$ cat config.mk
export PLATFORM = asap7
export DESIGN_NAME = calc_sequencer
export DESIGN_NICKNAME = d
export VERILOG_FILES = /design/src/rtl/calc_sequencer.sv
export SDC_FILE = /design/constraint.sdc
export NUM_CORES = 1
export LEC_CHECK = 0
export ABC_AREA = 1
export BUFFER_PORTS_ARGS = -buffer_cell BUFx2_ASAP7_75t_R
export CAP_MARGIN = 10
export CORE_ASPECT_RATIO = 0.6
export CORE_UTILIZATION = 38
export CORNER = BC
export DETAILED_ROUTE_END_ITERATION = 12
export REMOVE_ABC_BUFFERS = 1
export SYNTH_ARGS = -nofsm -noshare
export SYNTH_HDL_FRONTEND = slang
export SYNTH_SLANG_ARGS = --single-unit
export TNS_END_PERCENT = 100
$ cat constraint.sdc
# times in ps, capacitances in fF
create_clock -name clock -period 785 [get_ports clock]
set_clock_uncertainty 10 [all_clocks]
set_input_delay 39.25 -clock clock [delete_from_list [all_inputs] [get_ports clock]]
set_output_delay 39.25 -clock clock [all_outputs]
set_load 3 [all_outputs]
$ cat src/rtl/calc_sequencer.sv
// calc_sequencer: keypad command sequencer, 27-bit add/sub/shift-add
// multiply, double-dabble BCD conversion and 8-digit display scanner.
//
// Ports:
//   clock, reset   rising-edge clock, synchronous active-high reset
//   cmd[3:0]       0-9 digit, 10 ADD, 11 SUB, 12 MUL, 13 EQ, 14 CLR, 15 BKSP
//   cmd_valid      command offered; taken when cmd_valid && cmd_ready
//   cmd_ready      high in IDLE and ERR only
//   status[1:0]    00 BUSY, 01 ENTRY, 10 RESULT, 11 ERROR
//   data[3:0]      BCD digit at position (4'hE while in ERROR)
//   position[3:0]  scan index 0..7, bit 3 always 0
//
// Build option: define CALC_BKSP_EN to build the backspace (divide by 10)
// path; otherwise cmd 15 is accepted and ignored.

module calc_sequencer (
  input  logic       clock,
  input  logic       reset,
  input  logic [3:0] cmd,
  input  logic       cmd_valid,
  output logic       cmd_ready,
  output logic [1:0] status,
  output logic [3:0] data,
  output logic [3:0] position
);

  typedef enum logic [2:0] {
    S_IDLE, S_ALU, S_MUL, S_CONV, S_ERR
  } state_t;

  typedef enum logic [1:0] {
    OP_NONE, OP_ADD, OP_SUB, OP_MUL
  } op_t;

  localparam logic [1:0]  ST_BUSY   = 2'b00;
  localparam logic [1:0]  ST_ENTRY  = 2'b01;
  localparam logic [1:0]  ST_RESULT = 2'b10;
  localparam logic [1:0]  ST_ERROR  = 2'b11;
  localparam logic [26:0] ENTRY_LIM = 27'd10_000_000;
  localparam logic [53:0] RES_MAX   = 54'd99_999_999;
  localparam logic [4:0]  LAST_IT   = 5'd26;

  state_t      state;
  op_t         op;
  op_t         pend_op;
  op_t         new_op;
  logic [26:0] entry;
  logic [26:0] acc;
  logic [26:0] shown;
  logic [31:0] bcd;
  logic [53:0] prod;
  logic [53:0] mcand;
  logic [26:0] mplier;
  logic [31:0] dd_bcd;
  logic [31:0] dd_adj;
  logic [31:0] dd_next;
  logic [26:0] dd_bin;
  logic [4:0]  cnt;
  logic        chain;
  logic        res_pend;

  logic        accept;
  logic        is_dig;
  logic        is_op;
  logic        is_eq;
  logic        is_clr;
  logic [26:0] entry_dig;
  logic [26:0] op_base;
  logic [53:0] alu_res;
  logic        alu_err;
`ifdef CALC_BKSP_EN
  logic        is_bksp;
  logic [26:0] entry_div;

  assign is_bksp   = cmd == 4'd15;
  assign entry_div = entry / 27'd10;
`endif

  assign accept    = cmd_valid && cmd_ready;
  assign is_dig    = cmd <= 4'd9;
  assign is_op     = cmd >= 4'd10 && cmd <= 4'd12;
  assign is_eq     = cmd == 4'd13;
  assign is_clr    = cmd == 4'd14;
  assign entry_dig = entry * 27'd10 + {23'd0, cmd};
  // an operator pressed right after a result chains on that result
  assign op_base   = chain ? acc : entry;

  assign data = (status == ST_ERROR) ? 4'hE
              : bcd[{position[2:0], 2'b00} +: 4];

  always_comb begin
    new_op = OP_ADD;
    if (cmd == 4'd11) new_op = OP_SUB;
    else if (cmd == 4'd12) new_op = OP_MUL;
  end

  // SUB underflow wraps to a huge value, so the range check covers it
  always_comb begin
    alu_res = '0;
    case (op)
      OP_ADD:  alu_res = {27'd0, acc} + {27'd0, entry};
      OP_SUB:  alu_res = {27'd0, acc} - {27'd0, entry};
      OP_MUL:  alu_res = prod;
      default: alu_res = '0;
    endcase
    alu_err = alu_res > RES_MAX;
  end

  always_comb begin
    dd_adj = dd_bcd;
    for (int i = 0; i < 8; i++) begin
      if (dd_bcd[4*i +: 4] >= 4'd5)
        dd_adj[4*i +: 4] = dd_bcd[4*i +: 4] + 4'd3;
    end
    dd_next = {dd_adj[30:0], dd_bin[26]};
  end

  always_ff @(posedge clock) begin
    if (reset) begin
      state     <= S_IDLE;
      op        <= OP_NONE;
      pend_op   <= OP_NONE;
      entry     <= '0;
      acc       <= '0;
      shown     <= '0;
      bcd       <= '0;
      prod      <= '0;
      mcand     <= '0;
      mplier    <= '0;
      dd_bcd    <= '0;
      dd_bin    <= '0;
      cnt       <= '0;
      chain     <= 1'b0;
      res_pend  <= 1'b0;
      cmd_ready <= 1'b1;
      status    <= ST_ENTRY;
      position  <= '0;
    end else begin
      position <= {1'b0, position[2:0] + 3'd1};
      if (accept && is_clr) begin
        state     <= S_IDLE;
        op        <= OP_NONE;
        pend_op   <= OP_NONE;
        entry     <= '0;
        acc       <= '0;
        shown     <= '0;
        bcd       <= '0;
        chain     <= 1'b0;
        res_pend  <= 1'b0;
        cmd_ready <= 1'b1;
        status    <= ST_ENTRY;
      end else begin
        case (state)
          S_IDLE: begin
            if (accept) begin
              unique case (1'b1)
                is_dig: begin
                  if (entry < ENTRY_LIM) begin
                    entry  <= entry_dig;
                    shown  <= entry_dig;
                    dd_bin <= entry_dig;
                  end else begin
                    shown  <= entry;
                    dd_bin <= entry;
                  end
                  chain     <= 1'b0;
                  res_pend  <= 1'b0;
                  dd_bcd    <= '0;
                  cnt       <= '0;
                  state     <= S_CONV;
                  cmd_ready <= 1'b0;
                  status    <= ST_BUSY;
                end
                is_op: begin
                  chain     <= 1'b0;
                  res_pend  <= 1'b0;
                  pend_op   <= new_op;
                  cnt       <= '0;
                  cmd_ready <= 1'b0;
                  status    <= ST_BUSY;
                  if (op == OP_NONE) begin
                    acc    <= op_base;
                    shown  <= op_base;
                    dd_bin <= op_base;
                    dd_bcd <= '0;
                    op     <= new_op;
                    entry  <= '0;
                    state  <= S_CONV;
                  end else if (op == OP_MUL) begin
                    prod   <= '0;
                    mcand  <= {27'd0, acc};
                    mplier <= entry;
                    state  <= S_MUL;
                  end else begin
                    state  <= S_ALU;
                  end
                end
                is_eq: begin
                  chain     <= 1'b0;
                  res_pend  <= 1'b1;
                  pend_op   <= OP_NONE;
                  cnt       <= '0;
                  cmd_ready <= 1'b0;
                  status    <= ST_BUSY;
                  if (op == OP_NONE) begin
                    shown  <= entry;
                    dd_bin <= entry;
                    dd_bcd <= '0;
                    state  <= S_CONV;
                  end else if (op == OP_MUL) begin
                    prod   <= '0;
                    mcand  <= {27'd0, acc};
                    mplier <= entry;
                    state  <= S_MUL;
                  end else begin
                    state  <= S_ALU;
                  end
                end
`ifdef CALC_BKSP_EN
                is_bksp: begin
                  entry     <= entry_div;
                  shown     <= entry_div;
                  dd_bin    <= entry_div;
                  dd_bcd    <= '0;
                  chain     <= 1'b0;
                  res_pend  <= 1'b0;
                  cnt       <= '0;
                  state     <= S_CONV;
                  cmd_ready <= 1'b0;
                  status    <= ST_BUSY;
                end
`endif
                default: ;
              endcase
            end
          end
          S_ALU: begin
            if (alu_err) begin
              state     <= S_ERR;
              cmd_ready <= 1'b1;
              status    <= ST_ERROR;
            end else begin
              acc    <= alu_res[26:0];
              shown  <= alu_res[26:0];
              dd_bin <= alu_res[26:0];
              dd_bcd <= '0;
              op     <= pend_op;
              entry  <= '0;
              // EQ leaves op empty; remember acc holds a usable result
              chain  <= pend_op == OP_NONE;
              cnt    <= '0;
              state  <= S_CONV;
            end
          end
          S_MUL: begin
            if (mplier[0]) prod <= prod + mcand;
            mcand  <= mcand << 1;
            mplier <= mplier >> 1;
            cnt    <= cnt + 5'd1;
            // range check happens in S_ALU on the final product
            if (cnt == LAST_IT) state <= S_ALU;
          end
          S_CONV: begin
            dd_bcd <= dd_next;
            dd_bin <= dd_bin << 1;
            cnt    <= cnt + 5'd1;
            if (cnt == LAST_IT) begin
              bcd       <= dd_next;
              state     <= S_IDLE;
              cmd_ready <= 1'b1;
              status    <= res_pend ? ST_RESULT : ST_ENTRY;
            end
          end
          S_ERR: ;
          default: begin
            state     <= S_IDLE;
            cmd_ready <= 1'b1;
            status    <= ST_ENTRY;
          end
        endcase
      end
    end
  end

endmodule

==> results of run 1 <==
-- routing by layer --
metal  part of all wire (%)  routed length [um]  global-route usage (%)  vias to the layer above
M7                        0                   0                       0                        -
M6                        0                   0                       0                        0
M5                     0.95                  94                   0.700                        0
M4                      9.7                 961                    2.18                       88
M3                       39                3890                    15.0                     1590
M2                       50                4980                    28.3                    17200
M1                        -                   -                       -                    11900
-- through the flow --
| stage | area (sq um) | setup TNS [ps] | worst slack (ps) | power, uW |
|---|---|---|---|---|
| after global placement | 413 | 0 | 152 | 3280 |
| after floorplan | 402 | -15636 | -329 | 3030 |
| after global routing | 423 | 0 | 159 | 4010 |
| after CTS | 423 | 0 | 190 | 3880 |
| after detailed placement | 413 | 0 | 150 | 3290 |
| final | 423 | 0 | 174 | 3890 |
-- report_power, final --
group | total [uW] | internal [uW] | switching [uW]
Combinational | 2330 | 889 | 1440
Sequential | 971 | 792 | 179
Clock | 595 | 364 | 231
-- kinds of logic (layout without fill, tap and decap cells) --
logic type	count (synthesis)	after routing	synth area share [%]
AO/OA/AOI/OAI	1376	1376	35.2
AND/OR/NAND/NOR	1191	1191	26.4
buffers and inverters	627	501	8.92
flip-flops	300	300	20.8
XOR/XNOR	209	209	7.98
adder cells (fa/ha/maj)	19	19	0.714
other	1	1	0.0104
-- cells in the mapped netlist, types with 10 or more instances --
cell type	n
OA211x2	54
AND2x2	308
AND3x1	45
BUFx2	149
AO22x1	37
NAND2x2	42
NOR2x2	15
XOR2x2	169
NOR3x1	14
MAJx2	12
NAND2x1	287
INVx2	13
AO221x1	16
OA21x2	161
INVx1	403
AO21x1	434
NOR2x1	409
XNOR2x2	39
OAI21x1	294
AOI21x1	348
BUFx6f	21
OAI22x1	10
NAND3x1	24
BUFx3	21
DFFHQNx1	300
OR2x2	24
-- path summary, 6_finish.rpt --
kind                                  from          to  slack (ps)
worst max-delay path              entry[1]   entry[16]         174
worst min-delay path                 reset  dd_bin[10]           7
worst max register to register    entry[1]   entry[16]         174
worst min register to register  dd_bin[26]      bcd[0]          25
-- flip-flops by register name, summed over array words and instances (netlist names) --
signal,flops
acc,27
bcd,32
chain,1
cmd_ready,1
cnt,5
dd_bcd,32
dd_bin,27
entry,27
mcand,54
mplier,27
op,2
pend_op,2
position,3
prod,54
res_pend,1
state,3
status,2
-- cell type report --
cell class,instances,share of cell area [%]
Multi-Input combinational cell,2795,69.8
Sequential cell,300,20.7
Inverter,422,4.47
Clock buffer,25,2.22
Tap cell,238,1.64
Timing Repair Buffer,49,1.02
Clock inverter,5,0.176
Tie cell,1,0.0103
-- worst register-to-register path, delay by kind of cell (launching register included) --
kind	cells	stage delay, ps
DFF	1	67
AOI/OAI and AO/OA	7	115
adders and majority gates	1	38
and+or+nand+nor	11	223
buffers and inverters	4	139
-- cell usage in the layout, fill, tap and decap left out, types with 16 or more instances in the layout --
cell	instances
AO21x1	434
NOR2x1	408
INVx1	401
AOI21x1	348
AND2x2	308
DFFHQNx1	300
OAI21x1	294
NAND2x1	287
XOR2x2	169
OA21x2	161
OA211x2	54
AND3x1	44
NAND2x2	42
XNOR2x2	39
AO22x1	37
BUFx3	27
OR2x2	24
NAND3x1	24
BUFx2	18
BUFx24	17
NOR2x2	16
-- what timing repair did --
action / 4_1_cts / 5_1_grt
hold buffers: 2 / 0
setup buffers: 0 / 0
hold endpoints to repair: 13 / 0
==> results.json, run 1 <==
{
  "gp_congestion": 0.608,
  "yosys_register_bits": 300,
  "nNetsFinal": 3600,
  "ant_nets": 0,
  "multi_input_area_sq_um": 295,
  "ioPinCount": 18,
  "die_y_um": 27.8,
  "first_pass_iters": 4,
  "cp-start-kind": "register",
  "cts_resized": 0,
  "drive_above_1_share_pct": 26.1,
  "slowest_delay_ps": 68,
  "path_depth": 23,
  "powerDensity_mw_per_mm2": 9200,
  "final_cells": 3835,
  "numCtsBuffers": 17,
  "worst_pin_slew_ps": 275,
  "leakagePower_uw": 0.292,
  "path_max_fanout": 29,
  "core-area_sq_mm": 0.00110,
  "ys.flop_type": "DFFHQNx1",
  "track_usage_pct": 9.37,
  "post-place-cells": 3803,
  "path_cells": "INVx2 -> FAx1 -> OAI21x1 -> AOI21x1 -> AOI21x1 -> OAI21x1 -> INVx1 -> NAND2x1 -> AOI21x1 -> NAND2x1 -> NOR3x2 -> NAND2x2 -> NOR2x1 -> NAND2x1 -> NOR2x2 -> NAND2x2 -> OAI21x1 -> NAND2x2 -> INVx4 -> NOR2x2 -> BUFx3 -> NAND2x2 -> AOI21x1",
  "num_vias": 30800,
  "cpMaxStageDelayCell": "NOR2x2",
  "status": "finished clean",
  "die_x_um": 44.9,
  "ys_types": 51,
  "fmax_mhz": 1640,
  "drt_iter0_markers": 566,
  "grt_first_pass_wirelength_um": 15000,
  "critical_path_class": "reg -> reg",
  "rr_worst_depth": 23,
  "path_clk_slew_ps": 18,
  "register_area_sq_um": 87.5,
  "whs_ps": 6.70,
  "cts_tree": "done",
  "io_buffer_count": 16,
  "drt_drc_violations_left": 0,
  "cts-root-buf": "BUFx16f",
  "arrival_ps": 650,
  "period_minus_slack_ps": 611,
  "period_share_pct": 77.9,
  "drv_cap": 0,
  "synth_area_leader_cell": "DFFHQNx1",
  "ir_worst_vdd_uv": 4640,
  "crit_path_end_kind": "register",
  "setup_violations": 0,
  "post_drt_wl_per_cell_um": 2.59,
  "cts.sinks": 300,
  "rsz0062_at_grt": "false",
  "cp_num_buf_inv": 4,
  "slew_headroom_pct": 13.9,
  "synthArstFlopShare_pct": 0,
  "yosysTopAreaCellShare_pct": 20.8,
  "netlist_top_cells_area": "DFFHQNx1 21%, AOI21x1 9.7%, AO21x1 9.0%",
  "worst_skew_pair.late_latency_ps": 68,
  "cts_htree_levels": 1,
  "cts.path.max_buffers": 3,
  "worst_hold_path_type": "in -> reg",
  "grt_max_degree": 81,
  "avgSynthCellArea_sq_um": 0.113,
  "hpwl_um": 7680,
  "ys_seq_area_share_pct": 20.8,
  "ys_warn_count": 1,
  "start_util_pct": 38.2,
  "grt_pass1_vias": 26000,
  "synthToLayoutAreaGrowth_pct": 0.690,
  "netlist_instances": 3723,
  "cp_top_family": "simple AND/OR/NAND/NOR gates",
  "viasPerCell": 8.03,
  "fin_util_pct": 38.5,
  "antenna_cells": 0,
  "fp.dieArea_sq_mm": 0.00125,
  "grt-ovfl-total": 0,
  "fillers": 5500,
  "hold_path_depth": 3,
  "cp_data_required_time_ps": 824,
  "syn_area_sq_um": 420,
  "slew_viol_final": 0,
  "rows": 95,
  "finalWirelength_um": 9930,
  "finalHoldViolations": 0
}
Note: power is estimated with default switching activity, not from simulation.
==> run 2: changes to the inputs <==
- clock period: 785 -> 640 ps (I/O delays scaled with it)
==> results.json, run 2 (synthesis results as in run 1) <==
{
  "status": "finished clean",
  "cp-startpoint": "entry[1]",
  "drive_above_1_share_pct": 26.3,
  "grt-ovfl-total": 0,
  "drt_iter0_markers": 545,
  "numCtsBuffers": 18,
  "setup_violations": 0,
  "synthToLayoutAreaGrowth_pct": 1.08,
  "cp_data_required_time_ps": 682,
  "post_drt_wl_per_cell_um": 2.61,
  "track_usage_pct": 9.48,
  "slew_viol_final": 0,
  "worst_pin_slew_ps": 262,
  "die_x_um": 44.9,
  "hpwl_um": 7760,
  "core-area_sq_mm": 0.00110,
  "hold_path_depth": 4,
  "worst_skew_pair.late_latency_ps": 69,
  "tns_ps": 0,
  "cts.sinks": 300,
  "arrival_ps": 592,
  "period_minus_slack_ps": 550,
  "ir_worst_vdd_uv": 4780,
  "slew_headroom_pct": 18.2,
  "critical_path_class": "reg -> reg",
  "worstReg2RegStart": "entry[1]",
  "viasPerCell": 8.08,
  "cts.path.max_buffers": 3,
  "whs_ps": 9.33,
  "ioPinCount": 18,
  "nNetsFinal": 3611,
  "num_vias": 31100,
  "crit_path_end_kind": "register",
  "layout_commonest_cell": "AO21x1",
  "gp_congestion": 0.603,
  "drv_cap": 0,
  "antenna_cells": 0,
  "leakagePower_uw": 0.294,
  "rsz0062_at_grt": "false",
  "rr_worst_depth": 23,
  "die_y_um": 27.8,
  "fmax_mhz": 1820,
  "grt_first_pass_wirelength_um": 15100,
  "p_total_uw": 4800,
  "drt_drc_violations_left": 0,
  "cp-start-kind": "register",
  "path_clk_slew_ps": 16,
  "cts_tree": "done",
  "grt_max_degree": 83,
  "cts-root-buf": "BUFx16f",
  "path_max_fanout": 16,
  "period_share_pct": 86.0,
  "cts_resized": 0,
  "io_buffer_count": 16,
  "grt_pass1_vias": 26300,
  "first_pass_iters": 4,
  "fillers": 5426,
  "start_util_pct": 38.2,
  "ant_nets": 0,
  "cts_htree_levels": 1,
  "finalHoldViolations": 0,
  "worst_hold_path_type": "in -> reg",
  "powerDensity_mw_per_mm2": 11300,
  "fp.dieArea_sq_mm": 0.00125,
  "final_cell_mix": "434 x AO21x1, 408 x NOR2x1, 401 x INVx1",
  "finalWirelength_um": 10000,
  "min_from": "reset",
  "rows": 95,
  "reg.largest.list": "mcand: 54 flops, prod: 54 flops"
}
[run 2: cell count changes in the layout (fill, tap and decap cells not counted), sizes merged]
cell / delta
INV: +1
BUF: +8
CKINVDC: +2
[run 2: where the power goes]
| part | leakage [uW] | switching (uW) | internal, uW |
|---|---|---|---|
| clock | 0.0103 | 295 | 448 |
| sequential | 0.0492 | 217 | 971 |
| combinational | 0.234 | 1780 | 1090 |
| total | 0.294 | 2290 | 2510 |
[run 2: per-layer routing]
| layer | GRT usage, % | wire [um] | vias up | share of wire [%] |
|---|---|---|---|---|
| M5 | 0.738 | 99 | 4 | 0.99 |
| M1 | - | - | 11900 | - |
| M7 | 0 | 0 | - | 0 |
| M6 | 0.0888 | 9 | 0 | 0.090 |
| M2 | 28.8 | 5060 | 17400 | 50 |
| M4 | 1.92 | 961 | 75 | 9.6 |
| M3 | 15.2 | 3920 | 1669 | 39 |
[run 2: path summary, 6_finish.rpt]
kind | endpoint | slack (ps)
max reg2reg | entry[14] | 90
max | entry[14] | 90
min reg2reg | bcd[0] | 20
min | dd_bin[2] | 9
[run 2: worst max-delay path, stage by stage (launching register included)]
cell and delay, ps:
DFFHQNx1 63, INVx2 34, FAx1 34, OAI21x1 15, AOI21x1 22, AOI21x1 17
OAI21x1 21, INVx1 17, NAND2x1 13, AOI21x1 11, NAND2x1 17, NOR3x2 20
NAND2x2 10, NOR2x1 10, NAND2x1 16, NOR2x2 11, NAND2x2 10, OAI21x1 16
NAND2x2 21, INVx4 15, NOR2x2 42, BUFx3 40, NAND2x2 8, AOI21x1 9
[run 2: timing repair]
item / in CTS / in global routing
setup buffers: 0 / 0
hold endpoints to repair: 8 / 0
hold buffers: 2 / 0
[run 2: layout make-up]
| cell class | instances | area [sq um] | share of cell area, % |
|---|---|---|---|
| tap | 238 | 6.94 | 1.63 |
| multi-input combinational | 2795 | 295 | 69.5 |
| clock buffer | 23 | 9.30 | 2.19 |
| inverter | 422 | 18.9 | 4.45 |
| sequential | 300 | 87.5 | 20.6 |
| timing repair buffer | 59 | 5.38 | 1.27 |
| tie | 1 | 0.0437 | 0.0103 |
| clock inverter | 8 | 1.41 | 0.333 |
[run 2: through the flow]
step | area, sq um | worst slack, ps | instances | util, %
final | 425 | 89.8 | 3846 | 38.6
after global routing | 425 | 74.8 | 3846 | 38.6
after CTS | 425 | 102 | 3846 | 38.6
after detailed placement | 414 | 112 | 3813 | 37.7
after global placement | 414 | 117 | 3813 | 37.7
after floorplan | 402 | -474 | 3518 | -
==> run 3: changes to the inputs <==
- MAX_ROUTING_LAYER: not set -> M5
- REMOVE_ABC_BUFFERS: 1 -> not set
==> results.json, run 3 (synthesis results as in run 1) <==
{
  "wl_m3_um": 3820,
  "gp_congestion": 0.708,
  "numCtsBuffers": 18,
  "p_sw_uw": 2330,
  "fmax_mhz": 1700,
  "synthToLayoutAreaGrowth_pct": 1.05,
  "ioPinCount": 18,
  "final_cell_mix": "434 x AO21x1, 408 x NOR2x1, 401 x INVx1",
  "fp.dieArea_sq_mm": 0.00125,
  "hpwl_um": 8360,
  "comb_power_share_pct": 60.5,
  "drt_iter0_markers": 613,
  "die_y_um": 27.8,
  "drt_drc_violations_left": 0,
  "viasPerCell": 8.16,
  "cts-root-buf": "BUFx16f",
  "rsz0062_at_grt": "false",
  "finalHoldViolations": 0,
  "start_util_pct": 38.2,
  "fillers": 5353,
  "slew_headroom_pct": 7.01,
  "cts_tree": "done",
  "setup_violations": 0,
  "leakagePower_uw": 0.293,
  "tns_ps": 0,
  "grt-ovfl-total": 0,
  "worst_skew_pair.late_latency_ps": 68,
  "slew_viol_final": 0,
  "cts_htree_levels": 1,
  "postCtsSetupBuffers": 0,
  "io_buffer_count": 16,
  "num_vias": 31500,
  "nNetsFinal": 3617,
  "drive_above_1_share_pct": 26.4,
  "p_seq_share_pct": 24.7,
  "busiest_layer": "M2",
  "worst_hold_path_type": "in -> reg",
  "use_m2_pct": 31.6,
  "swShare_pct": 48.2,
  "clkPwrFrac_pct": 14.8,
  "cp-start-kind": "register",
  "wl_m4_um": 1280,
  "drv_cap": 0,
  "worst_pin_slew_ps": 298,
  "crit_path_end_kind": "register",
  "finalWirelength_um": 10700,
  "whs_ps": 9.11,
  "grt_first_pass_wirelength_um": 15800,
  "cp_data_required_time_ps": 689,
  "antenna_cells": 0,
  "grt_max_degree": 83,
  "period_minus_slack_ps": 589,
  "cts_resized": 0,
  "critical_path_class": "reg -> reg",
  "die_x_um": 44.9,
  "rows": 95,
  "ant_nets": 0,
  "layout_commonest_cell": "AO21x1",
  "status": "finished clean",
  "grtUsagem3_pct": 14.7,
  "track_usage_pct": 13.1,
  "arrival_ps": 638,
  "period_share_pct": 92.0,
  "syn_nets": 3737,
  "post_drt_wl_per_cell_um": 2.77,
  "path_max_fanout": 62,
  "intPower_uw": 2500,
  "cts.path.max_buffers": 3,
  "first_pass_iters": 4,
  "powerDensity_mw_per_mm2": 11400,
  "path_clk_slew_ps": 18,
  "reg.largest.list": "mcand: 54 flops, prod: 54 flops",
  "grt_pass1_vias": 26100,
  "core-area_sq_mm": 0.00110,
  "gr-usage-m4_pct": 3.00,
  "cts.sinks": 300,
  "wl_m2_um": 5530,
  "ir_worst_vdd_uv": 5880
}
[run 3: per-stage QoR]
stage	power [uW]	setup slack, ps	cells	utilization (%)	cell area (sq um)
2_1_floorplan	3810	187	3723	-	420
3_3_place_gp	4080	102	3820	37.7	415
3_5_place_dp	4090	97.4	3820	37.7	415
4_1_cts	4780	104	3853	38.6	425
6_report	4820	51.1	3853	38.6	425
5_1_grt	4950	47.5	3853	38.6	425
[run 3: path summary, 6_finish.rpt]
| check | startpoint | to | slack, ps | cells past startpoint |
|---|---|---|---|---|
| setup / recovery | acc[0] | cnt[1] | 51 | 23 |
| hold / removal | reset | cnt[3] | 9 | 2 |
| setup reg to reg | acc[0] | cnt[1] | 51 | 23 |
| hold reg to reg | mplier[23] | mplier[23] | 26 | 1 |
[run 3: routing by layer]
| metal | share of wire (%) | vias to the layer above |
|---|---|---|
| M1 | - | 12000 |
| M2 | 52 | 17600 |
| M3 | 36 | 1860 |
| M4 | 12 | 54 |
| M5 | 0.68 | 0 |
| M6 | 0 | 0 |
| M7 | 0 | - |
[run 3: final cells by class]
cell class	instances	area [sq um]	share of cell area, %
multi-input cells	2795	295	69.6
inverters	422	18.9	4.45
tie cells	1	0.0437	0.0103
clock inverters	7	1.36	0.319
clock buffers	25	8.76	2.06
well taps	238	6.94	1.63
repair buffers	65	5.86	1.38
flip-flops and latches	300	87.5	20.6
[run 3: power by group through the flow]
| stage | clock network (uW) | logic, uW | registers (uW) |
|---|---|---|---|
| 6_report | 712 | 2920 | 1190 |
| 5_1_grt | 738 | 3010 | 1200 |
| 4_1_cts | 716 | 2880 | 1190 |
| 3_5_place_dp | 0 | 2870 | 1220 |
| 3_3_place_gp | 0 | 2870 | 1220 |
| 2_1_floorplan | 0 | 2690 | 1120 |
[run 3: timing repair]
action                                  CTS  global route
hold buffers                              1             0
endpoints found under the setup margin    0             0
endpoints found under the hold margin     1             0
[run 3: worst max-delay path: stages, from the launching register on]
cell,delay [ps]
DFFHQNx1,58
INVx1,35
NOR2x1,18
FAx1,30
OAI21x1,17
AOI21x1,22
AOI21x1,16
OAI21x1,20
INVx1,17
NAND2x1,13
AOI21x1,11
NAND2x1,18
NOR3x2,21
NAND2x2,12
NOR2x1,10
NAND2x1,15
NOR2x2,11
NAND2x2,10
OAI21x1,15
OAI21x1,20
BUFx6f,32
NOR2x1,52
NAND2x1,19
AOI21x1,8
